==> src/rtl/ac_sched_defs_pkg.sv <==
// Purpose: shared encodings, timing constants and slot windows for the aircon sequencer.
// Latency: n/a (definitions only).
// Backpressure: n/a.
package ac_sched_defs;

  typedef enum logic [2:0] {
    ST_OFF      = 3'd0,
    ST_PRECOOL  = 3'd1,
    ST_COOLING  = 3'd2,
    ST_GRACE    = 3'd3,
    ST_OVERRIDE = 3'd4
  } ac_state_t;

  localparam logic [10:0] PRECOOL_MIN  = 11'd10;
  localparam logic [2:0]  GRACE_MIN    = 3'd5;
  localparam logic [4:0]  EMPTY_MIN    = 5'd15;
  localparam logic [4:0]  OVERRIDE_MIN = 5'd30;
  localparam logic [6:0]  MIN_TEMP     = 7'd18;
  localparam logic [6:0]  MAX_TEMP     = 7'd28;
  localparam logic [6:0]  PRECOOL_TEMP = 7'd24;

  localparam logic [2:0] DAY_MON = 3'd0;
  localparam logic [2:0] DAY_TUE = 3'd1;
  localparam logic [2:0] DAY_WED = 3'd2;
  localparam logic [2:0] DAY_THU = 3'd3;
  localparam logic [2:0] DAY_FRI = 3'd4;

  // Slot windows as minute-of-day, end exclusive.
  localparam logic [10:0] MTWT_S0 = 11'd460;
  localparam logic [10:0] MTWT_E0 = 11'd550;
  localparam logic [10:0] MTWT_S1 = 11'd560;
  localparam logic [10:0] MTWT_E1 = 11'd650;
  localparam logic [10:0] FRI_S0  = 11'd540;
  localparam logic [10:0] FRI_E0  = 11'd720;
  localparam logic [10:0] FRI_S1  = 11'd840;
  localparam logic [10:0] FRI_E1  = 11'd1020;

  localparam logic [1:0] SLOT_NONE = 2'd3;

  function automatic logic [6:0] clamp_temp(input logic [6:0] t);
    if (t < MIN_TEMP)      return MIN_TEMP;
    else if (t > MAX_TEMP) return MAX_TEMP;
    else                   return t;
  endfunction

  function automatic logic [6:0] grace_temp(input logic [6:0] clamped);
    if (clamped + 7'd2 > MAX_TEMP) return MAX_TEMP;
    else                           return clamped + 7'd2;
  endfunction

endpackage

==> src/rtl/ac_slot_lookup.sv <==
// Purpose: map day count and time of day to slot membership and active/next slot index.
// Latency: combinational.
// Backpressure: none.
module ac_slot_lookup
  import ac_sched_defs::*;
(
  input  logic [6:0] day,
  input  logic [6:0] hour,
  input  logic [6:0] minute,
  output logic       in_slot,
  output logic       pre_slot,
  output logic [1:0] slot_id
);

  logic [2:0]  dow;
  logic [10:0] mod;
  logic        valid;
  logic        has_slots;
  logic [10:0] s0, e0, s1, e1;

  assign dow   = 3'(day % 7'd7);
  assign mod   = 11'(hour) * 11'd60 + 11'(minute);
  assign valid = (hour < 7'd24) && (minute < 7'd60);

  always_comb begin
    has_slots = 1'b1;
    s0 = MTWT_S0;
    e0 = MTWT_E0;
    s1 = MTWT_S1;
    e1 = MTWT_E1;
    if (dow == DAY_FRI) begin
      s0 = FRI_S0;
      e0 = FRI_E0;
      s1 = FRI_S1;
      e1 = FRI_E1;
    end else if (dow > DAY_FRI) begin
      has_slots = 1'b0;
    end
  end

  always_comb begin
    in_slot  = 1'b0;
    pre_slot = 1'b0;
    slot_id  = SLOT_NONE;
    if (valid && has_slots) begin
      in_slot  = ((mod >= s0) && (mod < e0)) || ((mod >= s1) && (mod < e1));
      pre_slot = ((mod >= s0 - PRECOOL_MIN) && (mod < s0)) ||
                 ((mod >= s1 - PRECOOL_MIN) && (mod < s1));
      // Before the end of slot 0 it is the active or upcoming slot, then slot 1.
      if (mod < e0)      slot_id = 2'd0;
      else if (mod < e1) slot_id = 2'd1;
    end
  end

endmodule

==> src/rtl/ac_schedule_ctrl.sv <==
// Purpose: classroom aircon sequencer; slot-driven FSM with precool, empty-room grace and manual override.
// Latency: 1 clock from any input change to registered outputs.
// Backpressure: none; inputs sampled every cycle, counters advance only on MinuteTick.
module ac_schedule_ctrl
  import ac_sched_defs::*;
(
  input  logic       Clock,
  input  logic       Reset,
  input  logic       MinuteTick,
  input  logic [6:0] DayCombine,
  input  logic [6:0] HourCombine,
  input  logic [6:0] MinuteCombine,
  input  logic [6:0] Occupants,
  input  logic [6:0] OptTemp,
  input  logic       OverrideReq,
  output logic       AcOn,
  output logic [6:0] Setpoint,
  output logic [2:0] State,
  output logic [1:0] SlotId
);

  ac_state_t  state_q, state_d;
  logic [4:0] empty_q, empty_d, empty_run;
  logic [2:0] grace_q, grace_d, grace_run;
  logic [4:0] ovr_q, ovr_d, ovr_run;
  logic       in_slot, pre_slot;
  logic [1:0] slot_id;
  logic       occupied;
  logic       ac_d;
  logic [6:0] sp_d;
  logic [6:0] clamped;

  ac_slot_lookup u_lookup (
    .day     (DayCombine),
    .hour    (HourCombine),
    .minute  (MinuteCombine),
    .in_slot (in_slot),
    .pre_slot(pre_slot),
    .slot_id (slot_id)
  );

  assign occupied = (Occupants != 7'd0);
  assign clamped  = clamp_temp(OptTemp);
  assign State    = state_q;

  // Counter values after this cycle's tick; decisions use these so expiry lands on the tick itself.
  always_comb begin
    empty_run = empty_q;
    if (state_q != ST_COOLING || occupied)    empty_run = 5'd0;
    else if (MinuteTick && empty_q != 5'h1f)  empty_run = empty_q + 5'd1;
    grace_run = grace_q;
    if (MinuteTick && grace_q != 3'd0)        grace_run = grace_q - 3'd1;
    ovr_run = ovr_q;
    if (MinuteTick && ovr_q != 5'd0)          ovr_run = ovr_q - 5'd1;
  end

  always_comb begin
    state_d = state_q;
    case (state_q)
      ST_OFF: begin
        if (OverrideReq)   state_d = ST_OVERRIDE;
        else if (in_slot)  state_d = ST_COOLING;
        else if (pre_slot) state_d = ST_PRECOOL;
      end
      ST_PRECOOL: begin
        if (OverrideReq)    state_d = ST_OVERRIDE;
        else if (in_slot)   state_d = ST_COOLING;
        else if (!pre_slot) state_d = ST_OFF;
      end
      ST_COOLING: begin
        if (!in_slot || empty_run >= EMPTY_MIN) state_d = ST_GRACE;
      end
      ST_GRACE: begin
        if (OverrideReq)               state_d = ST_OVERRIDE;
        else if (in_slot && occupied)  state_d = ST_COOLING;
        else if (grace_run == 3'd0)    state_d = ST_OFF;
      end
      ST_OVERRIDE: begin
        if (OverrideReq || ovr_run == 5'd0) state_d = in_slot ? ST_COOLING : ST_OFF;
      end
      default: state_d = ST_OFF;
    endcase

    // Entering a state loads its counter; staying keeps the ticked value; elsewhere it rests at zero.
    empty_d = (state_d == ST_COOLING && state_q == ST_COOLING) ? empty_run : 5'd0;
    grace_d = (state_d == ST_GRACE) ? ((state_q == ST_GRACE) ? grace_run : GRACE_MIN) : 3'd0;
    ovr_d   = (state_d == ST_OVERRIDE) ? ((state_q == ST_OVERRIDE) ? ovr_run : OVERRIDE_MIN) : 5'd0;
  end

  always_comb begin
    ac_d = (state_d != ST_OFF);
    case (state_d)
      ST_COOLING, ST_OVERRIDE: sp_d = clamped;
      ST_PRECOOL:              sp_d = PRECOOL_TEMP;
      ST_GRACE:                sp_d = grace_temp(clamped);
      default:                 sp_d = 7'd0;
    endcase
  end

  always_ff @(posedge Clock) begin
    if (Reset) begin
      state_q  <= ST_OFF;
      empty_q  <= 5'd0;
      grace_q  <= 3'd0;
      ovr_q    <= 5'd0;
      AcOn     <= 1'b0;
      Setpoint <= 7'd0;
      SlotId   <= SLOT_NONE;
    end else begin
      state_q  <= state_d;
      empty_q  <= empty_d;
      grace_q  <= grace_d;
      ovr_q    <= ovr_d;
      AcOn     <= ac_d;
      Setpoint <= sp_d;
      SlotId   <= slot_id;
    end
  end

endmodule

==> config.mk <==
export PLATFORM = ihp-sg13g2
export DESIGN_NAME = ac_schedule_ctrl
export DESIGN_NICKNAME = d
export VERILOG_FILES = /design/src/rtl/ac_sched_defs_pkg.sv /design/src/rtl/ac_slot_lookup.sv /design/src/rtl/ac_schedule_ctrl.sv
export SDC_FILE = /design/constraint.sdc
export NUM_CORES = 1
export LEC_CHECK = 0
export ABC_AREA = 1
export BUFFER_PORTS_ARGS = -buffer_cell sg13g2_buf_4
export CAP_MARGIN = 20
export CORE_MARGIN = 20
export CORE_UTILIZATION = 37
export DETAILED_ROUTE_END_ITERATION = 12
export GPL_ROUTABILITY_DRIVEN = 0
export MAX_ROUTING_LAYER = Metal4
export PLACE_DENSITY = 0.56
export SLEW_MARGIN = 20
export SYNTH_ARGS = -nofsm -noshare
export SYNTH_HDL_FRONTEND = slang
export SYNTH_HIERARCHICAL = 1
export SYNTH_SLANG_ARGS = --single-unit
==> constraint.sdc <==
create_clock -name Clock -period 2.9 [get_ports Clock]
set_input_delay 0.145 -clock Clock [delete_from_list [all_inputs] [get_ports Clock]]
set_output_delay 0.145 -clock Clock [all_outputs]
set_load 0.01 [all_outputs]
[Word level (Yosys, flattened, before mapping)]
Index checks and enable logic that the tools add are counted.
Word-level totals
  word-level logic and storage cells: 114
  register bits after elaboration: 26
  input port bits: 39
Cells by class
  multiply operators: 1
  mux-type cells: 33
  reductions and logical operators: 31
  equality and inequality tests: 11
  bitwise gates (word level): 6
  $add $sub $neg: 7
  order comparisons: 15
  div/mod/pow operators: 1
Operators by type and width (count)
  $lt A11 B10 Y1: 4
  $mux W3: 13
  $ge A11 B10 Y1: 2
  $ge A11 B11 Y1: 2
  $sub A10 B4 Y11 const B: 2
  $mux W7: 3
  $pmux W7 S3: 1
  $mux W5: 4
  $mux W9: 2
  $pmux W3 S5: 1
  $gt A7 B5 Y1 const B: 2
  $lt A7 B5 Y1 const B: 2
  $eq A3 B2 Y1 const B: 4
  $add A11 B7 Y11: 1
  $logic_and A1 B1 Y1: 11
  $mux W10: 1
  $reduce_or A2 Y1: 5
  $eq A3 B3 Y1 const B: 3
  $mul A7 B4 Y9 const B: 1
  $mux W8: 1
  $add A7 B2 Y7 const B: 1
  $lt A7 B6 Y1 const B: 1
  $mod A7 B3 Y7 const B: 1
  $reduce_bool A7 Y1: 1
  18 further kinds: 36

[Longest topological paths before layout]
Gate-level depths: netlist of run 1.
  word-level depth: 16
  gate-level depth with buffers: 37

[Modules after synthesis]
The synthesis of run 1 kept the hierarchy.
By module, submodules not included
  ac_schedule_ctrl: seq. area each 1175.7 um^2, area an instance 2618.2 um^2, times used 1, cells an instance 195
  ac_slot_lookup: seq. area each 0.0 um^2, area an instance 2322.4 um^2, times used 1, cells an instance 268

[Worst setup path after synthesis of run 1]
Ideal clock, no wire load.
  path kind: input port to flip-flop
  start point: in HourCombine[3]
  end point: reg Setpoint[0]
  buffers on the path: 1
  slack: 0.309 ns
  stages: 26
  setup time: 0.118 ns
  data arrival time: 2.474 ns
  cells stage by stage: buf_8 xor2_1 xnor2_1 xnor2_1 nand2b_1 nand3_1 nand2_2 nor2_1 nor2_2 xor2_1 xor2_1 xnor2_1 nand2_1 nor3_1 nand2_1 nand3_1 nand2_1 inv_1 o21ai_1 nand3_1 nand4_1 inv_1 nand2_2 nor3_2 nor2_2 nor2b_1
On the way
  word-level cells in the longest chain between the ends: 13
  elaborated cells between the ends (all ways): 42
  those cells by class: add/sub (1); mul (1); order compare (9); eq/ne (4); mux (15); reduce/logical (12)
RTL lines
  start: declaration: line ac_schedule_ctrl.sv:11  | input logic [6:0] HourCombine,
  $mul A7 B4 Y9: line ac_slot_lookup.sv:22  | assign mod = 11'(hour) * 11'd60 + 11'(minute);
  $add A11 B7 Y11: line ac_slot_lookup.sv:22
  $ge A11 B10 Y1 / $lt A11 B10 Y1 (equally long branches): line ac_slot_lookup.sv:46  | in_slot = ((mod >= s0) && (mod < e0)) || ((mod >= s1) && (mod < e1));
  $logic_and A1 B1 Y1: line ac_slot_lookup.sv:46
  $logic_or A1 B1 Y1: line ac_slot_lookup.sv:46
  $mux W1 *: line ac_slot_lookup.sv:45  | if (valid && has_slots) begin
  via in_slot: line ac_schedule_ctrl.sv:26  | logic in_slot, pre_slot;
  $logic_and A1 B1 Y1 / $logic_not A1 Y1 (equally long branches): line ac_schedule_ctrl.sv:75, ac_schedule_ctrl.sv:71
  $mux W3 / $logic_or A1 B1 Y1 (equally long branches): line ac_schedule_ctrl.sv:75, ac_schedule_ctrl.sv:71
  $mux W3, on equally long branches: line ac_schedule_ctrl.sv:74, ac_schedule_ctrl.sv:71
  $pmux W3 S5 *: line ac_schedule_ctrl.sv:59  | case (state_q)
  $eq A3 B2 Y1 / $eq A3 B3 Y1 (equally long branches): line ac_schedule_ctrl.sv:92  | case (state_d)
  $reduce_or A2 Y1: line ac_schedule_ctrl.sv:92
  $pmux W7 S3 *: line ac_schedule_ctrl.sv:92
  end signal: assignment: line ac_schedule_ctrl.sv:115  | Setpoint <= sp_d;
  end: declaration: line ac_schedule_ctrl.sv:17  | output logic [6:0] Setpoint,
The timed path passes the listed nets; every way through them passes the cells marked *.
A chain may end at the register's enable or synchronous reset.

[Worst setup path after layout of run 1]
  start point: in HourCombine[3]
  end point: reg Setpoint[3]
The elaborated chain is that of the path after synthesis.

==> flow_summary.ini, run 1 <==
[job]
drv_cap = 0

[routing]
drt_pass1_iterations = 4
ant_nets = 0
wl_per_cell_um = 16.2
drtIter0Drc = 97
drt_wl_total_mm = 9.83
via_count = 3063
route.detailed.drc = 0
viasPerCell = 5.05

[logic_synthesis]
synthFlopType = dfrbpq_1
avgSynthCellArea_um2 = 10.7
synth_seq_cells = 24
syn_area_um2 = 4940
ys_seq_area_share_pct = 23.8
synth_cell_type_count = 31
synth_warnings = 4
post_synth_inst_count = 463

[power_and_ir_drop]
power_density_nw_per_um2 = 187
power.leakage_uw = 0.399
irDropWorstVdd_mv = 2.91
power_uw = 1240

[setup_path]
rr_worst_depth = 11
reg2reg_to = grace_q[2]
crit_top_cell = nand2_2
path_max_fanout = 5
cpMaxStageDelayCell = xnor2_1
worstPathArrival_ps = 2820
crit_required_ps = 2970
critPathLaunchType = primary input
rrSetupSlack_ps = 1450
crit_path_end_kind = flip-flop
max_stage_delay_ps = 200
r2r-start = State[1]
path_class = primary input to flip-flop

[global_routing]
grt_max_degree = 9
grt.total_usage_pct = 7.62
antenna_found_initial = 0
gr-total-overflow = 0
first_global_vias = 3044
grt_pass1_wl_mm = 16.0

[cts]
cts_tree = done
clock-sinks = 24
cts_hold_buffers = 0
clockRootBuffer = buf_4
cts_buffers = 5
cts_max_path_buffers = 2
cts_htree_levels = 2
clk_latency_ps = 190
clk_pin_slew_ps = 50

[floorplanning]
start_util_pct = 39.1
pin_count = 52
core_area_um2 = 12600
std_cell_rows = 29
n_tap_cell = 0
dieArea_um2 = 24200
dieHeight_um = 156
die_x_um = 156

[timing]
worstMarginPinSlew_ps = 323
setup_ws_ps = 149
clock_skew_ps = 3.49
period_share_pct = 94.9
fmax_mhz = 363
setup_viol = 0
max_slew_margin_pct = 87.1
drv_slew = 0
drv_fanout = 0
hold_viol = 0
min_period_ps = 2750
rsz0062_at_grt = yes

[place]
io_buffers = 48
hpwl_mm = 8.24
dp_slack_ps = -105

[worst_hold_path]
hold_path.class = primary input to flip-flop
holdPathEnd = State[0]
min_from = Reset
holdPathStages = 2

[final_layout]
area_growth_pct = 34.5
nets = 648
antenna_cells = 0
fin_util_pct = 52.6
drive_gt1_share_pct = 23.1

[status]
status = completed
## per-layer routing
| layer | global-route usage, % | part of all wire (%) | routed length (µm) |
|---|---|---|---|
| Metal5 | - | 0 | 0 |
| Metal2 | 14.3 | 57 | 5590 |
| Metal4 | 0 | 2.1 | 202 |
| Metal3 | 8.36 | 41 | 4040 |
## cell usage after synthesis (2+ instances only)
library cell / count / area share (%)
nand2_1: 110 / 16
inv_1: 59 / 6.5
nor2_1: 44 / 6.5
nand3_1: 36 / 6.6
o21ai_1: 30 / 5.5
a21oi_1: 29 / 5.3
dfrbpq_1: 24 / 24
xnor2_1: 18 / 5.3
nand2b_1: 17 / 3.1
nor2b_1: 16 / 2.9
nor3_1: 14 / 2.6
nor2_2: 12 / 2.6
nand2_2: 10 / 2.2
xor2_1: 10 / 2.9
nand4_1: 6 / 1.3
and2_1: 5 / 0.92
inv_2: 3 / 0.44
nand3b_1: 3 / 0.77
a21oi_2: 2 / 0.59
buf_1: 2 / 0.29
buf_8: 2 / 0.95
nor3_2: 2 / 0.66
## power by group
group / total (µW) / switching (µW) / internal [µW]
sequential: 472 / 6.79 / 465
combinational: 635 / 351 / 284
clock: 134 / 70.3 / 63.6
total: 1240 / 428 / 813
## per-stage QoR
step / hold slack (ps) / instances / area [µm²] / TNS [ps]
6_report: 129 / 607 / 6640 / 0
5_1_grt: 119 / 607 / 6640 / -301
4_1_cts: 120 / 587 / 6220 / 0
3_5_place_dp: 316 / 582 / 6150 / -661
3_3_place_gp: 315 / 582 / 6150 / 0
2_1_floorplan: 201 / 488 / 5120 / 0
## placed cells by master, fill, tap and decap left out, drive strengths merged, types with 2 or more instances in the layout
master  count
a21oi      31
buf       123
nand3      36
inv        62
or2         2
dfrbpq     24
xnor2      18
tiehi      24
nor2b      16
nand3b      3
and2        5
o21ai      30
nand2     120
nand4       6
nor2       56
nor3       16
xor2       10
tielo       3
nand2b     18
## cells by family after synthesis
family	count (synthesis)	synth area share (%)
compound gates	63	11.9
xor+xnor	28	8.23
buf+inv	66	8.19
flops	24	23.8
other cells	2	0.294
simple gates	280	47.6
## worst max-delay path by stage
stage / from / end / cells past startpoint
after global placement: HourCombine[2] / Setpoint[0] / 29
after CTS: HourCombine[2] / Setpoint[0] / 29
after global routing: HourCombine[3] / Setpoint[3] / 29
after detailed placement: HourCombine[2] / Setpoint[0] / 29
final: HourCombine[3] / Setpoint[3] / 31
after floorplan: HourCombine[3] / Setpoint[0] / 26
## area by class of cell
class	count	area, µm²
fillers	813	5980
multi-input cells	371	3520
flip-flops and latches	24	1180
tie cells	27	196
repair buffers	118	1320
inverters	62	359
clock buffers	5	72.6
## state kept, by name (all words and copies together), names as in the netlist
| register | cells |
|---|---|
| AcOn | 1 |
| Setpoint | 5 |
| SlotId | 2 |
| State | 3 |
| empty_q | 5 |
| grace_q | 3 |
| ovr_q | 5 |
## critical path: cells and delay by family
family	cells	cell delay (ps)
buf+inv	5	340
compound gates	3	260
simple gates	20	1580
xor+xnor	3	500
## timing repair
item	CTS	global route
setup buffers	0	20
setup endpoints to repair	0	12
gates resized for setup	0	59
Power figures use the tool's default switching activity.
==> run 2: changes to the inputs <==
REMOVE_ABC_BUFFERS = 1   (was default)
==> run 2 against run 1 <==
Net effect:
- power rose by 0.25%
- first-iteration DRC count rose by 48%
- cell area rose by 0.19%
- sequential cell count did not move
- sequential share of layout area barely moved
- utilization rose by 0.10 points
- highest routed layer unchanged
- largest cell class unchanged
- clock power barely moved
- non-clock buffer count rose by 6
==> flow_summary.ini, run 2 (synthesized netlist as in run 1, its figures left out) <==
[routing]
route.detailed.drc = 0
ant_nets = 0
via_count = 3108
viasPerCell = 5.07
drt_wl_total_mm = 10.2
wl_per_cell_um = 16.6
wl_metal3_mm = 3.92
wl_metal2_mm = 5.89
drtIter0Drc = 144
drt_pass1_iterations = 4
dr_wl_metal4_um = 335

[setup_path]
crit_path_end_kind = flip-flop
path_class = primary input to flip-flop
crit_top_cell = nand2_2
cpMaxStageDelayCell = nand4_1
crit_required_ps = 2980
crit_buf_inv = 5
worstPathArrival_ps = 2790
max_stage_delay_ps = 160
path_max_fanout = 7
cp_top_family = simple AND/OR/NAND/NOR gates
critPathLaunchType = primary input

[timing]
worstMarginPinSlew_ps = 322
setup_viol = 0
fmax_mhz = 369
period_share_pct = 93.5
clock_skew_ps = 3.05
max_slew_margin_pct = 87.2
finalSetupTns_ps = 0
drv_fanout = 0
setup_ws_ps = 188
hold_viol = 0
min_period_ps = 2710
rsz0062_at_grt = yes
drv_slew = 0

[cts]
cts_max_path_buffers = 2
cts_htree_levels = 2
clk_latency_ps = 190
clock-sinks = 24
clk_pin_slew_ps = 50
clockRootBuffer = buf_4
cts_buffers = 5
cts_tree = done

[status]
status = completed

[floorplanning]
start_util_pct = 39.1
n_tap_cell = 0
pin_count = 52
core_area_um2 = 12600
std_cell_rows = 29
die_x_um = 156
dieArea_um2 = 24200
dieHeight_um = 156

[final_layout]
largestRegisters = Setpoint: 5 flops, empty_q: 5 flops, ovr_q: 5 flops
fin_util_pct = 52.7
drive_gt1_share_pct = 24.5
nets = 654
area_growth_pct = 34.7
final_cell_mix = nand2_1 (79), buf_1 (67), inv_1 (55)
layout_commonest_cell = nand2_1
fillers = 817
antenna_cells = 0

[power_and_ir_drop]
combinationalPowerShare_pct = 51.1
clkPwrFrac_pct = 11.0
power_frac_seq_pct = 37.9
power_density_nw_per_um2 = 187
p_sw_uw = 430
internal-power_uw = 814
irDropWorstVdd_mv = 2.82
swShare_pct = 34.6
power.leakage_uw = 0.396

[global_routing]
grt.total_usage_pct = 7.82
gr-total-overflow = 0
grt_pass1_wl_mm = 16.5
first_global_vias = 3076
antenna_found_initial = 0
grt_max_degree = 9

[place]
dp_slack_ps = -80.7
hpwl_mm = 8.46
io_buffers = 48

[worst_hold_path]
hold_path.class = primary input to flip-flop

[job]
drv_cap = 0
[run 2: area by class of cell]
class / instances / area, µm² / share of cell area [%]
Multi-Input combinational cell: 371 / 3560 / 53.4
Timing Repair Buffer: 124 / 1300 / 19.6
Sequential cell: 24 / 1180 / 17.7
Inverter: 62 / 354 / 5.31
Tie cell: 27 / 196 / 2.94
Clock buffer: 5 / 72.6 / 1.09
[run 2: path summary, 6_finish.rpt]
path                 startpoint          to  slack, ps  cells past startpoint
setup / recovery  DayCombine[4]        AcOn        190                     33
hold / removal            Reset    State[0]        120                      2
setup reg to reg       State[1]  grace_q[2]       1400                     11
hold reg to reg        ovr_q[3]    ovr_q[3]        330                      2
[run 2: layer usage]
metal   vias up  global-route usage [%]  part of all wire, %
Metal4        0                   0.153                  3.3
Metal1     1771                       -                    -
Metal5        -                       -                    0
Metal2     1276                    14.9                   58
Metal3       61                    8.30                   39
[run 2: power groups by stage]
| stage | Clock (µW) | Sequential, µW | Combinational (µW) |
|---|---|---|---|
| 2_1_floorplan | 0 | 478 | 381 |
| 3_3_place_gp | 0 | 477 | 556 |
| 3_5_place_dp | 0 | 478 | 564 |
| 4_1_cts | 144 | 471 | 566 |
| 5_1_grt | 155 | 472 | 712 |
| 6_report | 137 | 472 | 636 |
[run 2: timing repair]
item / in CTS / in global routing
endpoints found under the setup margin: 0 / 14
setup buffers: 0 / 22
resized for setup: 0 / 64
hold buffers: 0 / 0
[run 2: metrics by stage]
stage / std cells / instance area [µm²] / total power (µW) / hold WS [ps]
finish: 613 / 6660 / 1240 / 125
global route: 613 / 6660 / 1340 / 113
CTS: 592 / 6260 / 1180 / 118
detailed placement: 587 / 6190 / 1040 / 311
global placement: 587 / 6190 / 1030 / 309
floorplan: 484 / 5060 / 859 / 201
[run 2: worst reg2reg max path: cells and delay by family, from the launching register on]
kind                   cells  stage delay, ps
and+or+nand+nor            8             890
DFF                        1             250
buffers and inverters      1             100
AOI/OAI and AO/OA          2             150
==> run 3: changes to the inputs <==
SYNTH_HIERARCHICAL = default   (was 1)
clock period = 2.7 ns   (was 2.9 ns; I/O delays follow)
==> run 3 against run 2 <==
Net effect:
- count of clock-buffer cells in the layout did not move
- clock power increased by 5%
- first-iteration DRC count decreased by 58%
- synthesized cell count is 1.3% lower
- highest routed layer unchanged
- global-route usage decreased by 0.29 points
==> flow_summary.ini, run 3 <==
[place]
hpwl_mm = 7.99
io_buffers = 48
place_area_um2 = 6190

[cts]
clockRootBuffer = buf_4
cts_htree_levels = 2
cts_tree = done
cts_hold_buffers = 0
clock-sinks = 24
clk_pin_slew_ps = 50
clk_latency_ps = 190
cts_max_path_buffers = 2
cts_buffers = 5

[timing]
hold_viol = 0
timing.hold.ws_ps = 94.0
worstMarginPinSlew_ps = 306
min_period_ps = 2560
rsz0062_at_grt = yes
fmax_mhz = 390
period_share_pct = 94.9
setup_viol = 0
max_slew_margin_pct = 87.8
drv_fanout = 0
clock_skew_ps = 3.94
drv_slew = 0

[logic_synthesis]
synthFlopType = dfrbpq_1
synth_top_area_cell = dfrbpq_1
synth_compound_area_share_pct = 13.6
synth_seq_cells = 24
synth_comb_area_leader = simple AND/OR/NAND/NOR gates
yosys-top-cells-area = dfrbpq_1 (24%), nand2_1 (14%), inv_1 (8.1%)
synth_warnings = 1
yosys-top-cells-count = nand2_1 (93), inv_1 (74), nor2_1 (45)
yosys.area_share.simple_pct = 42.5
post_synth_inst_count = 457
avgSynthCellArea_um2 = 10.9
synth_cell_type_count = 34
synth.most_common_cell = nand2_1
yosys.area.top_type_share_pct = 23.7
syn_area_um2 = 4960
synth.mux.area_fraction_pct = 0
synth-xor-area-share_pct = 8.78
ys_seq_area_share_pct = 23.7

[final_layout]
seqCellArea_um2 = 1180
area_growth_pct = 35.4
fillers = 836
largestRegisters = Setpoint: 5 flops, empty_q: 5 flops, ovr_q: 5 flops
layout_commonest_cell = buf_1
final_cell_mix = buf_1 (87), nand2_1 (69), inv_1 (69)
fin_util_pct = 53.2
antenna_cells = 0
nets = 659
drive_gt1_share_pct = 23.0
multi_input_area_um2 = 3380
finalInstanceArea_um2 = 6720

[setup_path]
crit_top_cell = nand2_2
critPathLaunch = DayCombine[5]
path_max_fanout = 8
max_stage_delay_ps = 130
critPathLaunchType = primary input
cpMaxStageDelayCell = nand3_1
r2r-start = State[1]
crit_required_ps = 2770
worstPathArrival_ps = 2630
crit_path_end_kind = flip-flop
path_class = primary input to flip-flop

[floorplanning]
std_cell_rows = 29
die_x_um = 156
core_area_um2 = 12600
pin_count = 52
n_tap_cell = 0
dieHeight_um = 156
dieArea_um2 = 24300
start_util_pct = 39.3

[routing]
route.detailed.drc = 0
wl_per_cell_um = 15.7
via_count = 3042
ant_nets = 0
viasPerCell = 4.92
drt_wl_total_mm = 9.68
drtIter0Drc = 60
drt_pass1_iterations = 4

[worst_hold_path]
hold_path.class = primary input to flip-flop
min_from = Reset

[global_routing]
first_global_vias = 3136
antenna_found_initial = 0
grt_pass1_wl_mm = 16.0
grt.total_usage_pct = 7.52
gr-total-overflow = 0
grt_max_degree = 9

[power_and_ir_drop]
power_uw = 1410
irDropWorstVdd_mv = 5.48
power.leakage_uw = 0.392
power_density_nw_per_um2 = 209

[job]
drv_cap = 0

[status]
status = completed
-- run 3: per-stage QoR --
step                      instances  setup TNS (ps)  worst slack (ps)
after CTS                       591               0               131
after detailed placement        586            -569             -62.6
final                           618               0               139
after floorplan                 473               0               175
after global routing            618            -720             -94.0
after global placement          586           -17.0             -4.80
-- run 3: logic make-up after synthesis --
| logic type | Yosys count |
|---|---|
| XOR/XNOR | 30 |
| other | 2 |
| buffers and inverters | 84 |
| flip-flops | 24 |
| AND/OR/NAND/NOR | 247 |
| AO/OA/AOI/OAI | 70 |
-- run 3: critical path: cells and delay by family --
family                    cells  cell delay, ps
buffers and inverters        11             750
AOI/OAI and AO/OA             2             100
xor gates and xnor gates      1             110
and+or+nand+nor              21            1520
-- run 3: repair_timing --
action,in CTS,in global routing
resized for setup,0,52
endpoints found under the setup margin,0,19
setup buffers,0,29
-- run 3: final cells by class --
type                            count  share of cell area, %
Tie cell                           27                   2.92
Sequential cell                    24                   17.5
Timing Repair Buffer              140                   22.0
Clock buffer                        5                   1.08
Multi-Input combinational cell    347                   50.3
Inverter                           75                   6.29
-- run 3: metal layers --
layer	global-route usage, %	share of wire, %	routed length (µm)	vias up
Metal4	0	1.1	105	0
Metal1	-	-	-	1744
Metal5	-	0	0	-
Metal3	8.73	41	3990	35
Metal2	13.5	58	5590	1263
-- run 3: path summary, 6_finish.rpt --
check                endpoint  slack, ps  depth (start not counted)
setup / recovery  Setpoint[3]        140                         35
hold / removal       State[0]         90                          2
setup reg to reg  Setpoint[2]        870                         16
hold reg to reg    grace_q[2]        320                          2
-- run 3: power by group --
| group | switching [µW] | internal, µW |
|---|---|---|
| clock network | 75.5 | 68.4 |
| registers | 5.76 | 498 |
| logic | 415 | 342 |
